===== config.mk =====
export PLATFORM = asap7
export DESIGN_NAME = nar_mac_predictor
export DESIGN_NICKNAME = d
export VERILOG_FILES = /design/src/rtl/nar_mac_predictor.sv
export SDC_FILE = /design/constraint.sdc
export NUM_CORES = 1
export LEC_CHECK = 0
export ABC_AREA = 1
export BUFFER_PORTS_ARGS = -buffer_cell BUFx3_ASAP7_75t_R
export CORE_MARGIN = 1.5
export CORE_UTILIZATION = 40
export CORNER = TC
export CTS_CLUSTER_DIAMETER = 10
export CTS_CLUSTER_SIZE = 10
export DETAILED_ROUTE_END_ITERATION = 10
export GPL_TIMING_DRIVEN = 0
export PLACE_DENSITY = 0.63
export SETUP_SLACK_MARGIN = 20.0
export SLEW_MARGIN = 20
export SYNTH_ARGS = -nofsm -noshare
export SYNTH_HDL_FRONTEND = slang
export SYNTH_SLANG_ARGS = --single-unit

===== constraint.sdc =====
# times in ps, capacitances in fF
create_clock -name clk -period 1230 [get_ports clk]
set_input_delay 0 -clock clk [delete_from_list [all_inputs] [get_ports clk]]
set_output_delay 0 -clock clk [all_outputs]
set_load 10 [all_outputs]

===== src/rtl/nar_mac_predictor.sv =====
// nar_mac_predictor: fixed-point autoregressive predictor core.
// One shared MAC walks TAPS history terms, then rounds and saturates.
module nar_mac_predictor #(
    parameter int N    = 8,
    parameter int Q    = 7,
    parameter int TAPS = 4,
    parameter int AW   = 3
) (
    input  logic                clk,
    input  logic                rst,
    input  logic                enable,
    input  logic signed [N-1:0] x_in,
    input  logic                x_ready,
    input  logic                coef_we,
    input  logic [AW-1:0]       coef_addr,
    input  logic signed [N-1:0] coef_data,
    output logic signed [N-1:0] y_out,
    output logic                out_ready,
    output logic                busy
);

    localparam int ACCW = 2*N + AW + 1;
    localparam logic [ACCW:0] HALF =
        (ACCW+1)'(1 << (Q-1));
    localparam logic signed [ACCW:0] YMAX =
        (ACCW+1)'((1 << (N-1)) - 1);
    localparam logic signed [ACCW:0] YMIN = ~YMAX;

    typedef enum logic [1:0] {
        S_IDLE,
        S_MAC,
        S_OUT
    } state_t;

    state_t state_q, state_d;

    logic signed [N-1:0]    hist_q [TAPS];
    logic signed [N-1:0]    hist_d [TAPS];
    logic signed [N-1:0]    coef_q [TAPS];
    logic signed [N-1:0]    coef_d [TAPS];
    logic signed [N-1:0]    bias_q, bias_d;
    logic signed [ACCW-1:0] acc_q, acc_d;
    logic [AW-1:0]          idx_q, idx_d;
    logic signed [N-1:0]    y_q, y_d;
    logic                   rdy_q, rdy_d;

    logic signed [N-1:0]    tap_h, tap_c;
    logic signed [2*N-1:0]  prod;
    logic signed [ACCW:0]   rnd, shf;
    logic signed [N-1:0]    y_sat;

    // select the current tap without indexing past the array end
    always_comb begin
        tap_h = '0;
        tap_c = '0;
        for (int i = 0; i < TAPS; i++) begin
            if (idx_q == AW'(i)) begin
                tap_h = hist_q[i];
                tap_c = coef_q[i];
            end
        end
    end

    assign prod = tap_h * tap_c;

    // round half up, arithmetic shift, then clamp to Q(N,Q)
    always_comb begin
        rnd = {acc_q[ACCW-1], acc_q} + HALF;
        shf = rnd >>> Q;
        if (shf > YMAX) begin
            y_sat = YMAX[N-1:0];
        end else if (shf < YMIN) begin
            y_sat = YMIN[N-1:0];
        end else begin
            y_sat = shf[N-1:0];
        end
    end

    // next state, datapath updates and coefficient writes
    always_comb begin
        state_d = state_q;
        hist_d  = hist_q;
        coef_d  = coef_q;
        bias_d  = bias_q;
        acc_d   = acc_q;
        idx_d   = idx_q;
        y_d     = y_q;
        rdy_d   = 1'b0;
        if (enable) begin
            case (state_q)
                S_IDLE: begin
                    if (coef_we) begin
                        for (int i = 0; i < TAPS; i++) begin
                            if (coef_addr == AW'(i)) begin
                                coef_d[i] = coef_data;
                            end
                        end
                        if (coef_addr == AW'(TAPS)) begin
                            bias_d = coef_data;
                        end
                    end
                    if (x_ready) begin
                        hist_d[0] = x_in;
                        for (int i = 1; i < TAPS; i++) begin
                            hist_d[i] = hist_q[i-1];
                        end
                        acc_d = {{(ACCW-N){bias_q[N-1]}},
                                 bias_q} << Q;
                        idx_d   = '0;
                        state_d = S_MAC;
                    end
                end
                S_MAC: begin
                    acc_d = acc_q +
                        {{(ACCW-2*N){prod[2*N-1]}}, prod};
                    if (idx_q == AW'(TAPS-1)) begin
                        state_d = S_OUT;
                    end else begin
                        idx_d = idx_q + AW'(1);
                    end
                end
                S_OUT: begin
                    y_d     = y_sat;
                    rdy_d   = 1'b1;
                    state_d = S_IDLE;
                end
                default: begin
                    state_d = S_IDLE;
                end
            endcase
        end
    end

    // FSM state register
    always_ff @(posedge clk or negedge rst) begin
        if (!rst) begin
            state_q <= S_IDLE;
        end else begin
            state_q <= state_d;
        end
    end

    // datapath registers
    always_ff @(posedge clk or negedge rst) begin
        if (!rst) begin
            for (int i = 0; i < TAPS; i++) begin
                hist_q[i] <= '0;
                coef_q[i] <= '0;
            end
            bias_q <= '0;
            acc_q  <= '0;
            idx_q  <= '0;
            y_q    <= '0;
            rdy_q  <= 1'b0;
        end else begin
            hist_q <= hist_d;
            coef_q <= coef_d;
            bias_q <= bias_d;
            acc_q  <= acc_d;
            idx_q  <= idx_d;
            y_q    <= y_d;
            rdy_q  <= rdy_d;
        end
    end

    assign y_out     = y_q;
    assign out_ready = rdy_q;
    assign busy      = (state_q != S_IDLE);

endmodule


==> summary.md, run 1 <==
| Metric | Value |
|---|---|
| CTS Root Cell | BUFx4 |
| CP required | 1289 ps |
| Worst-Margin Slew | 154.6 ps |
| GRT Total Usage | 7.426% |
| CTS tree | built |
| Core footprint | 331.2 um2 |
| Post-synthesis sequential area ratio | 29.76% |
| Hold-fix buffers, CTS | 75 |
| Mapped cell area | 135.0 um2 |
| Post-Route WL | 2.706 mm |
| Most frequent cell after synthesis | INVx1 |
| Total number of vias | 9,376 |
| TNS Setup | 0 ps |
| Final Cycle Share | 88.14% |
| Worst path most repeated cell | INVx1 |
| Top cells by count, synth | INVx1 (207), NOR2x1 (164), DFFASRHQNx1 (106) |
| Period minus WS final | 1084 ps |
| Num ports | 34 |
| Antenna diode count | 0 |
| Status | finished clean |
| Asr flop ratio synth | 100.0% |
| Routed WL per cell | 1.870 um |
| # port buffers | 32 |
| Share of layout cells above drive strength 1 | 23.31% |
| Reg2reg path depth | 31 |
| Routability cong. | 0.5450 |
| Worst stage delay on the critical path | 91 ps |
| Min-delay worst type | input port to flip-flop |
| Num CTS Buffers | 9 |
| CP endpoint kind | flip-flop |
| Slowest CP cell | DFFASRHQNx1 |
| Crit Path Max Fanout | 9 |
| First-pass GRT wire length | 4.382 mm |
| Initial Util | 40.77% |
| Hold path cells | 5 |
| Fillcell total | 1,766 |
| Die X | 21.37 um |
| CP arrival | 1143 ps |
| CTS Buffer Depth | 2 |
| Area Overhead vs Synth | 14.37% |
| #FFs+latches synth | 106 |
| Count of routing violations after the opening detailed-route iteration | 172 |
| Insertion delay to the later sink of the worst-skew pair | 74 ps |
| Critical path type | flip-flop to flip-flop |
| Clock Sink Count | 106 |
| Largest net degree at the start of global routing | 45 |
| Final Hold Vio Count | 0 |
| Top cell type's share of synthesized area | 29.76% |
| Resized cells post-CTS | 0 |
| Die Area | 456.7 um2 |
| Nets | 1,382 |
| Final slew viol count | 0 |
| Skew final | 6.170 ps |
| 1st-pass router iterations | 6 |
| Max-slew headroom | 51.68% |
| Final HPWL DP | 2.109 mm |
| Via/cell ratio | 6.480 |
| Mapped Avg Cell Area | 0.1247 um2 |
| Primary FF master, synth | DFFASRHQNx1 |
| RSZ-0062 raised after global routing | false |
| Yosys Warn Count | 1 |
| Cell count after synthesis | 1,083 |
| Maxcap violations | 0 |
| Startpoint Class | flip-flop |
| Distinct cell type count after synthesis | 42 |
| Clock slew at reported path FFs | 33 ps |
| Largest area contributor in the netlist | DFFASRHQNx1 |
| Top area cells in the synthesized netlist | DFFASRHQNx1 (30%), NOR2x1 (11%), FAx1 (7.6%) |
| Die Y | 21.37 um |
| Fmax achieved | 922.4 MHz |
| Postcts setup bufs | 0 |
| H-tree lvl count | 3 |
| Vias in the first global route | 8,807 |
| Setup violators final | 0 |
| # rows | 67 |
| GRT Residual Overflow | 0 |
| Residual DRC | 0 |
| Final ANT Viol Nets | 0 |
[cell usage in the layout, fill, tap and decap left out, types with 18 or more instances in the layout]
cell type and n:
AOI22x1 18, AO21x1 95, NOR2x1 164, OA21x2 29
TIEHIx1 106, BUFx3 34, DFFASRHQNx1 106, AND2x2 47
OAI21x1 29, XOR2x2 41, INVx1 207, NAND2x1 101
FAx1 50, AOI21x1 36, BUFx2 93
[layer usage]
| layer | GRT usage, % | vias up | wire length [um] |
|---|---|---|---|
| M7 | 0 | - | 0 |
| M2 | 17.14 | 5316 | 1076 |
| M3 | 16.01 | 408 | 1418 |
| M1 | - | 3624 | - |
| M6 | 0 | 0 | 0 |
| M5 | 0.9768 | 0 | 28 |
| M4 | 1.670 | 28 | 182 |
[stage by stage]
stage,setup slack [ps],util [%],hold slack [ps],instances,instance area [um2]
after floorplan,256.9,-,-21.16,1188,139.6
after global placement,158.9,44.18,23.31,1354,146.3
after detailed placement,154.3,44.42,18.69,1356,147.1
after CTS,147.4,46.63,0.8256,1447,154.4
after global routing,98.45,46.63,1.171,1447,154.4
final,145.9,46.63,5.146,1447,154.4
[path summary, 6_finish.rpt]
check / from / end / slack, ps
min in group asynchronous: rst / hist_q[30]$_DFFE_PN0P_ / 15
setup reg to reg: idx_q[0]$_DFFE_PN0P_ / acc_q[17]$_DFFE_PN0P_ / 146
setup / recovery: idx_q[0]$_DFFE_PN0P_ / acc_q[17]$_DFFE_PN0P_ / 146
hold reg to reg: acc_q[8]$_DFFE_PN0P_ / acc_q[8]$_DFFE_PN0P_ / 56
hold / removal: coef_data[2] / coef_q[26]$_DFFE_PN0P_ / 5
max in group asynchronous: rst / acc_q[11]$_DFFE_PN0P_ / 1054
[cell type report]
| type | instances | area, um2 | area share (%) |
|---|---|---|---|
| Tap cell | 134 | 3.907 | 2.530 |
| Buffer | 26 | 2.508 | 1.624 |
| Clock inverter | 7 | 0.9477 | 0.6137 |
| Sequential cell | 106 | 40.18 | 26.02 |
| Multi-Input combinational cell | 738 | 82.84 | 53.65 |
| Inverter | 212 | 9.433 | 6.109 |
| Tie cell | 106 | 4.636 | 3.003 |
| Clock buffer | 9 | 0.9185 | 0.5948 |
| Timing Repair Buffer | 109 | 9.040 | 5.854 |
[cell families after synthesis]
kind of cell               Yosys count  share of synthesized area, %
and+or+nand+nor                    402                         29.03
buffers and inverters              238                         8.844
AOI/OAI and AO/OA                  237                         18.93
DFF                                106                         29.76
adders and majority gates           50                         7.559
xor gates and xnor gates            49                         5.842
other                                1                       0.03240
[critical path: cells and delay by family, from the launching register on]
family	cells	cell delay, ps
DFF	1	91
AOI/OAI and AO/OA	10	223
buffers and inverters	7	177
and+or+nand+nor	7	228
adders and majority gates	4	212
xor gates and xnor gates	3	127
[sequential cells by signal, summed over array words and instances (netlist names)]
| name | flops |
|---|---|
| coef_q | 32 |
| hist_q | 32 |
| acc_q | 20 |
| bias_q | 8 |
| y_out | 8 |
| idx_q | 3 |
| state_q | 2 |
| out_ready | 1 |
Power of run 1 is not shown: default switching activity piles up to over one toggle a cycle in this logic, so the estimate is an artifact.
==> run 2, diff against run 1 <==
CORE_ASPECT_RATIO = 1.4   (was default)
SKIP_LAST_GASP = 1   (was default)
==> summary.md, run 2 (synthesized netlist as in run 1, its figures left out) <==
| Metric | Value |
|---|---|
| Antenna diode count | 0 |
| Post-Layout Cell Count | 1,451 |
| Status | finished clean |
| Final HPWL DP | 2.136 mm |
| Slowest CP cell | DFFASRHQNx1 |
| Num ports | 34 |
| Residual DRC | 0 |
| CTS Buffer Depth | 2 |
| WHS | 3.883 ps |
| Worst-Margin Slew | 117.8 ps |
| Final slew viol count | 0 |
| Die Area | 458.3 um2 |
| Final ANT Viol Nets | 0 |
| Postcts setup bufs | 0 |
| CP required | 1271 ps |
| Die X | 18.53 um |
| Critical path type | flip-flop to flip-flop |
| Worst stage delay on the critical path | 90 ps |
| Setup violators final | 0 |
| 1st-pass router iterations | 4 |
| Num CTS Buffers | 9 |
| First-pass GRT wire length | 4.282 mm |
| Clock Sink Count | 106 |
| Die Y | 24.74 um |
| # port buffers | 32 |
| Pre-CTS WS | 122.1 ps |
| Insertion delay to the later sink of the worst-skew pair | 60 ps |
| Commonest non-fill, non-tap cells in the layout | INVx1 (207), NOR2x1 (164), DFFASRHQNx1 (106), TIEHIx1 (106), NAND2x1 (101) |
| Final Cycle Share | 89.45% |
| CP endpoint kind | flip-flop |
| Via/cell ratio | 6.272 |
| Fin worst setup slack | 129.8 ps |
| Fmax achieved | 908.9 MHz |
| Period minus WS final | 1100 ps |
| GRT Total Usage | 7.165% |
| TNS Setup | 0 ps |
| Vias in the first global route | 8,890 |
| Fillcell total | 1,847 |
| Routability cong. | 0.5608 |
| H-tree lvl count | 3 |
| Crit Path Max Fanout | 9 |
| RSZ-0062 raised after global routing | false |
| Max-slew headroom | 63.20% |
| Share of layout cells above drive strength 1 | 22.00% |
| Largest net degree at the start of global routing | 44 |
| Min-delay worst type | input port to flip-flop |
| Count of routing violations after the opening detailed-route iteration | 179 |
| Core footprint | 334.8 um2 |
| Routed WL per cell | 1.809 um |
| Area Overhead vs Synth | 14.24% |
| Maxcap violations | 0 |
| Total number of vias | 9,100 |
| CTS tree | built |
| CP arrival | 1142 ps |
| CTS Root Cell | BUFx8 |
| Final Hold Vio Count | 0 |
| Startpoint Class | flip-flop |
| Biggest regs | coef_q x32, hist_q x32, acc_q x20 |
| Clock slew at reported path FFs | 21 ps |
| Dpl cells | 1,382 |
| Skew final | 5.457 ps |
| Worst path most repeated cell | INVx1 |
| Most common cell after layout, fill and taps aside | INVx1 |
| Nets | 1,361 |
| Initial Util | 40.33% |
| Post-Route WL | 2.625 mm |
| # rows | 80 |
| GRT Residual Overflow | 0 |
## run 2: worst paths after layout
| check | startpoint | end | slack [ps] | depth (start not counted) |
|---|---|---|---|---|
| min reg2reg | y_out[4]$_DFFE_PN0P_ | y_out[4]$_DFFE_PN0P_ | 58 | 1 |
| max reg2reg | idx_q[0]$_DFFE_PN0P_ | acc_q[17]$_DFFE_PN0P_ | 130 | 30 |
| min | coef_data[2] | coef_q[18]$_DFFE_PN0P_ | 4 | 4 |
| max | idx_q[0]$_DFFE_PN0P_ | acc_q[17]$_DFFE_PN0P_ | 130 | 30 |
| max in group asynchronous | rst | hist_q[8]$_DFFE_PN0P_ | 1134 | 6 |
| min in group asynchronous | rst | acc_q[4]$_DFFE_PN0P_ | 8 | 5 |
## run 2: per-layer routing
metal  GRT usage [%]  wire length (um)  vias up
M1                 -                 -     3582
M2             14.19               915     5191
M3             17.16              1516      288
M4             1.119               137       37
M5             1.794                56        2
M6                 0                 0        0
M7                 0                 0        -
## run 2: worst max-delay path, delay by kind of cell (launching register included)
family / cells / cell delay, ps
compound gates: 11 / 249
simple gates: 5 / 162
buf+inv: 6 / 180
flops: 1 / 90
xor+xnor: 4 / 168
fa+ha+maj: 4 / 218
## run 2: repair_timing
item,CTS,global route
endpoints found under the hold margin,105,0
hold buffers,54,0
resized for setup,0,0
## run 2: stage by stage
stage	util, %	area (um2)
after floorplan	-	139.6
after global placement	43.93	147.1
after detailed placement	44.20	148.0
after CTS	46.08	154.2
after global routing	46.08	154.2
final	46.08	154.2
## run 2: final cells by class
cell class	instances	area [um2]	share of cell area (%)
sequential	106	40.18	26.05
buffer	26	2.508	1.626
timing repair buffer	88	7.625	4.944
clock inverter	5	0.6998	0.4537
inverter	212	9.433	6.116
multi-input combinational	738	82.84	53.71
tap	160	4.666	3.025
clock buffer	10	1.648	1.068
tie	106	4.636	3.006
Power of run 2 is left out for the same reason.
==> run 3, diff against run 2 <==
BUFFER_PORTS_ARGS = default   (was -buffer_cell BUFx3_ASAP7_75t_R)
CORE_MARGIN = 1   (was 1.5)
DONT_BUFFER_PORTS = 1   (was default)
PLACE_DENSITY = 0.62   (was 0.63)
==> summary.md, run 3 (synthesized netlist as in run 1, its figures left out) <==
| Metric | Value |
|---|---|
| Fillcell total | 1,812 |
| Maxcap violations | 0 |
| Nets | 1,346 |
| Most common cell after layout, fill and taps aside | INVx1 |
| Via/cell ratio | 6.259 |
| 1st-pass router iterations | 4 |
| # rows | 80 |
| Clock slew at reported path FFs | 22 ps |
| CTS Root Cell | BUFx8 |
| Final Hold Vio Count | 3 |
| Failing checks | hold timing |
| Residual DRC | 0 |
| WHS | -1.321 ps |
| Die X | 17.53 um |
| Vias in the first global route | 8,716 |
| GRT Total Usage | 8.051% |
| TNS Setup | 0 ps |
| Worst path most repeated cell | INVx1 |
| Clock Sink Count | 106 |
| H-tree lvl count | 3 |
| Largest net degree at the start of global routing | 107 |
| CTS tree | built |
| Initial Util | 40.33% |
| Max-slew headroom | 25.80% |
| Die Area | 416.1 um2 |
| Startpoint Class | flip-flop |
| Num CTS Buffers | 9 |
| Die Y | 23.74 um |
| CP required | 1271 ps |
| Critical path buffer and inverter count | 6 |
| Final HPWL DP | 2.091 mm |
| Count of routing violations after the opening detailed-route iteration | 149 |
| CTS Buffer Depth | 2 |
| Commonest non-fill, non-tap cells in the layout | INVx1 (207), NOR2x1 (164), DFFASRHQNx1 (106), TIEHIx1 (106), NAND2x1 (101) |
| Antenna diode count | 0 |
| Worst-Margin Slew | 237.4 ps |
| Post-Route WL | 2.638 mm |
| Final Cycle Share | 88.98% |
| Biggest regs | coef_q x32, hist_q x32, acc_q x20 |
| Routed WL per cell | 1.836 um |
| Crit Path Max Fanout | 9 |
| Critical path type | flip-flop to flip-flop |
| Status | complete, but fails checks |
| Min-delay worst type | input port to async pin |
| Area Overhead vs Synth | 13.03% |
| Insertion delay to the later sink of the worst-skew pair | 59 ps |
| Setup violators final | 0 |
| CP endpoint kind | flip-flop |
| Worst stage delay on the critical path | 89 ps |
| # port buffers | 0 |
| Num ports | 34 |
| GRT Residual Overflow | 0 |
| Family with the most delay on the worst path | compound AO/OA/AOI/OAI gates |
| Core footprint | 334.8 um2 |
| First-pass GRT wire length | 4.296 mm |
| Share of layout cells above drive strength 1 | 21.14% |
| Skew final | 4.248 ps |
| Period minus WS final | 1095 ps |
| RSZ-0062 raised after global routing | false |
| Final ANT Viol Nets | 0 |
| CP arrival | 1136 ps |
| Final slew viol count | 0 |
| Slowest CP cell | DFFASRHQNx1 |
| Total number of vias | 8,994 |
| Routability cong. | 0.5546 |
| Fmax achieved | 913.6 MHz |
## run 3: cell types whose count changed in the layout (fill, tap and decap cells not counted), sizes merged
cell	delta
BUF	-13
INV	-1
## run 3: worst paths after layout
check                                      start  slack (ps)                     to  cells past startpoint
max                         idx_q[0]$_DFFE_PN0P_         135  acc_q[17]$_DFFE_PN0P_                     30
min                                          rst          -1   y_out[0]$_DFFE_PN0P_                      4
max reg2reg                 idx_q[0]$_DFFE_PN0P_         135  acc_q[17]$_DFFE_PN0P_                     30
min reg2reg                acc_q[13]$_DFFE_PN0P_          58  acc_q[13]$_DFFE_PN0P_                      1
max in group asynchronous                    rst        1150  hist_q[8]$_DFFE_PN0P_                      4
min in group clk                         x_ready           2  hist_q[1]$_DFFE_PN0P_                      4
## run 3: metrics by stage
step	instance area, um2	util [%]	hold WS, ps	instances	setup slack (ps)
after floorplan	139.6	-	-21.16	1188	256.9
after global placement	144.3	43.10	-16.59	1348	131.8
after detailed placement	144.3	43.10	-17.46	1348	131.1
after CTS	152.6	45.59	0.9481	1437	127.5
after global routing	152.6	45.59	0.009347	1437	87.43
final	152.6	45.59	-1.321	1437	135.5
## run 3: cell type report
type / count / area (um2) / share of cell area (%)
Sequential cell: 106 / 40.18 / 26.33
Buffer: 26 / 2.508 / 1.643
Tap cell: 160 / 4.666 / 3.057
Inverter: 212 / 9.433 / 6.181
Clock inverter: 4 / 0.6561 / 0.4299
Timing Repair Buffer: 73 / 5.526 / 3.621
Tie cell: 106 / 4.636 / 3.038
Multi-Input combinational cell: 738 / 82.84 / 54.28
Clock buffer: 12 / 2.158 / 1.414
## run 3: worst reg2reg max path, delay by kind of cell, from the launching register on
family          cells  stage delay [ps]
buf+inv             6              183
simple gates        5              162
xor+xnor            4              170
fa+ha+maj           4              219
flops               1               89
compound gates     11              253
## run 3: repair_timing
item,in CTS,in global routing
hold buffers,73,0
setup buffers,0,0
hold endpoints to repair,165,0
## run 3: metal layers
metal	part of all wire [%]	global-route usage, %	up-vias	wire [um]
M5	1.7	1.628	0	46
M1	-	-	3553	-
M2	35	16.54	5132	932
M7	0	0	-	0
M4	4.7	1.241	35	123
M6	0	0	0	0
M3	58	19.17	274	1535
Power of run 3 is left out for the same reason.
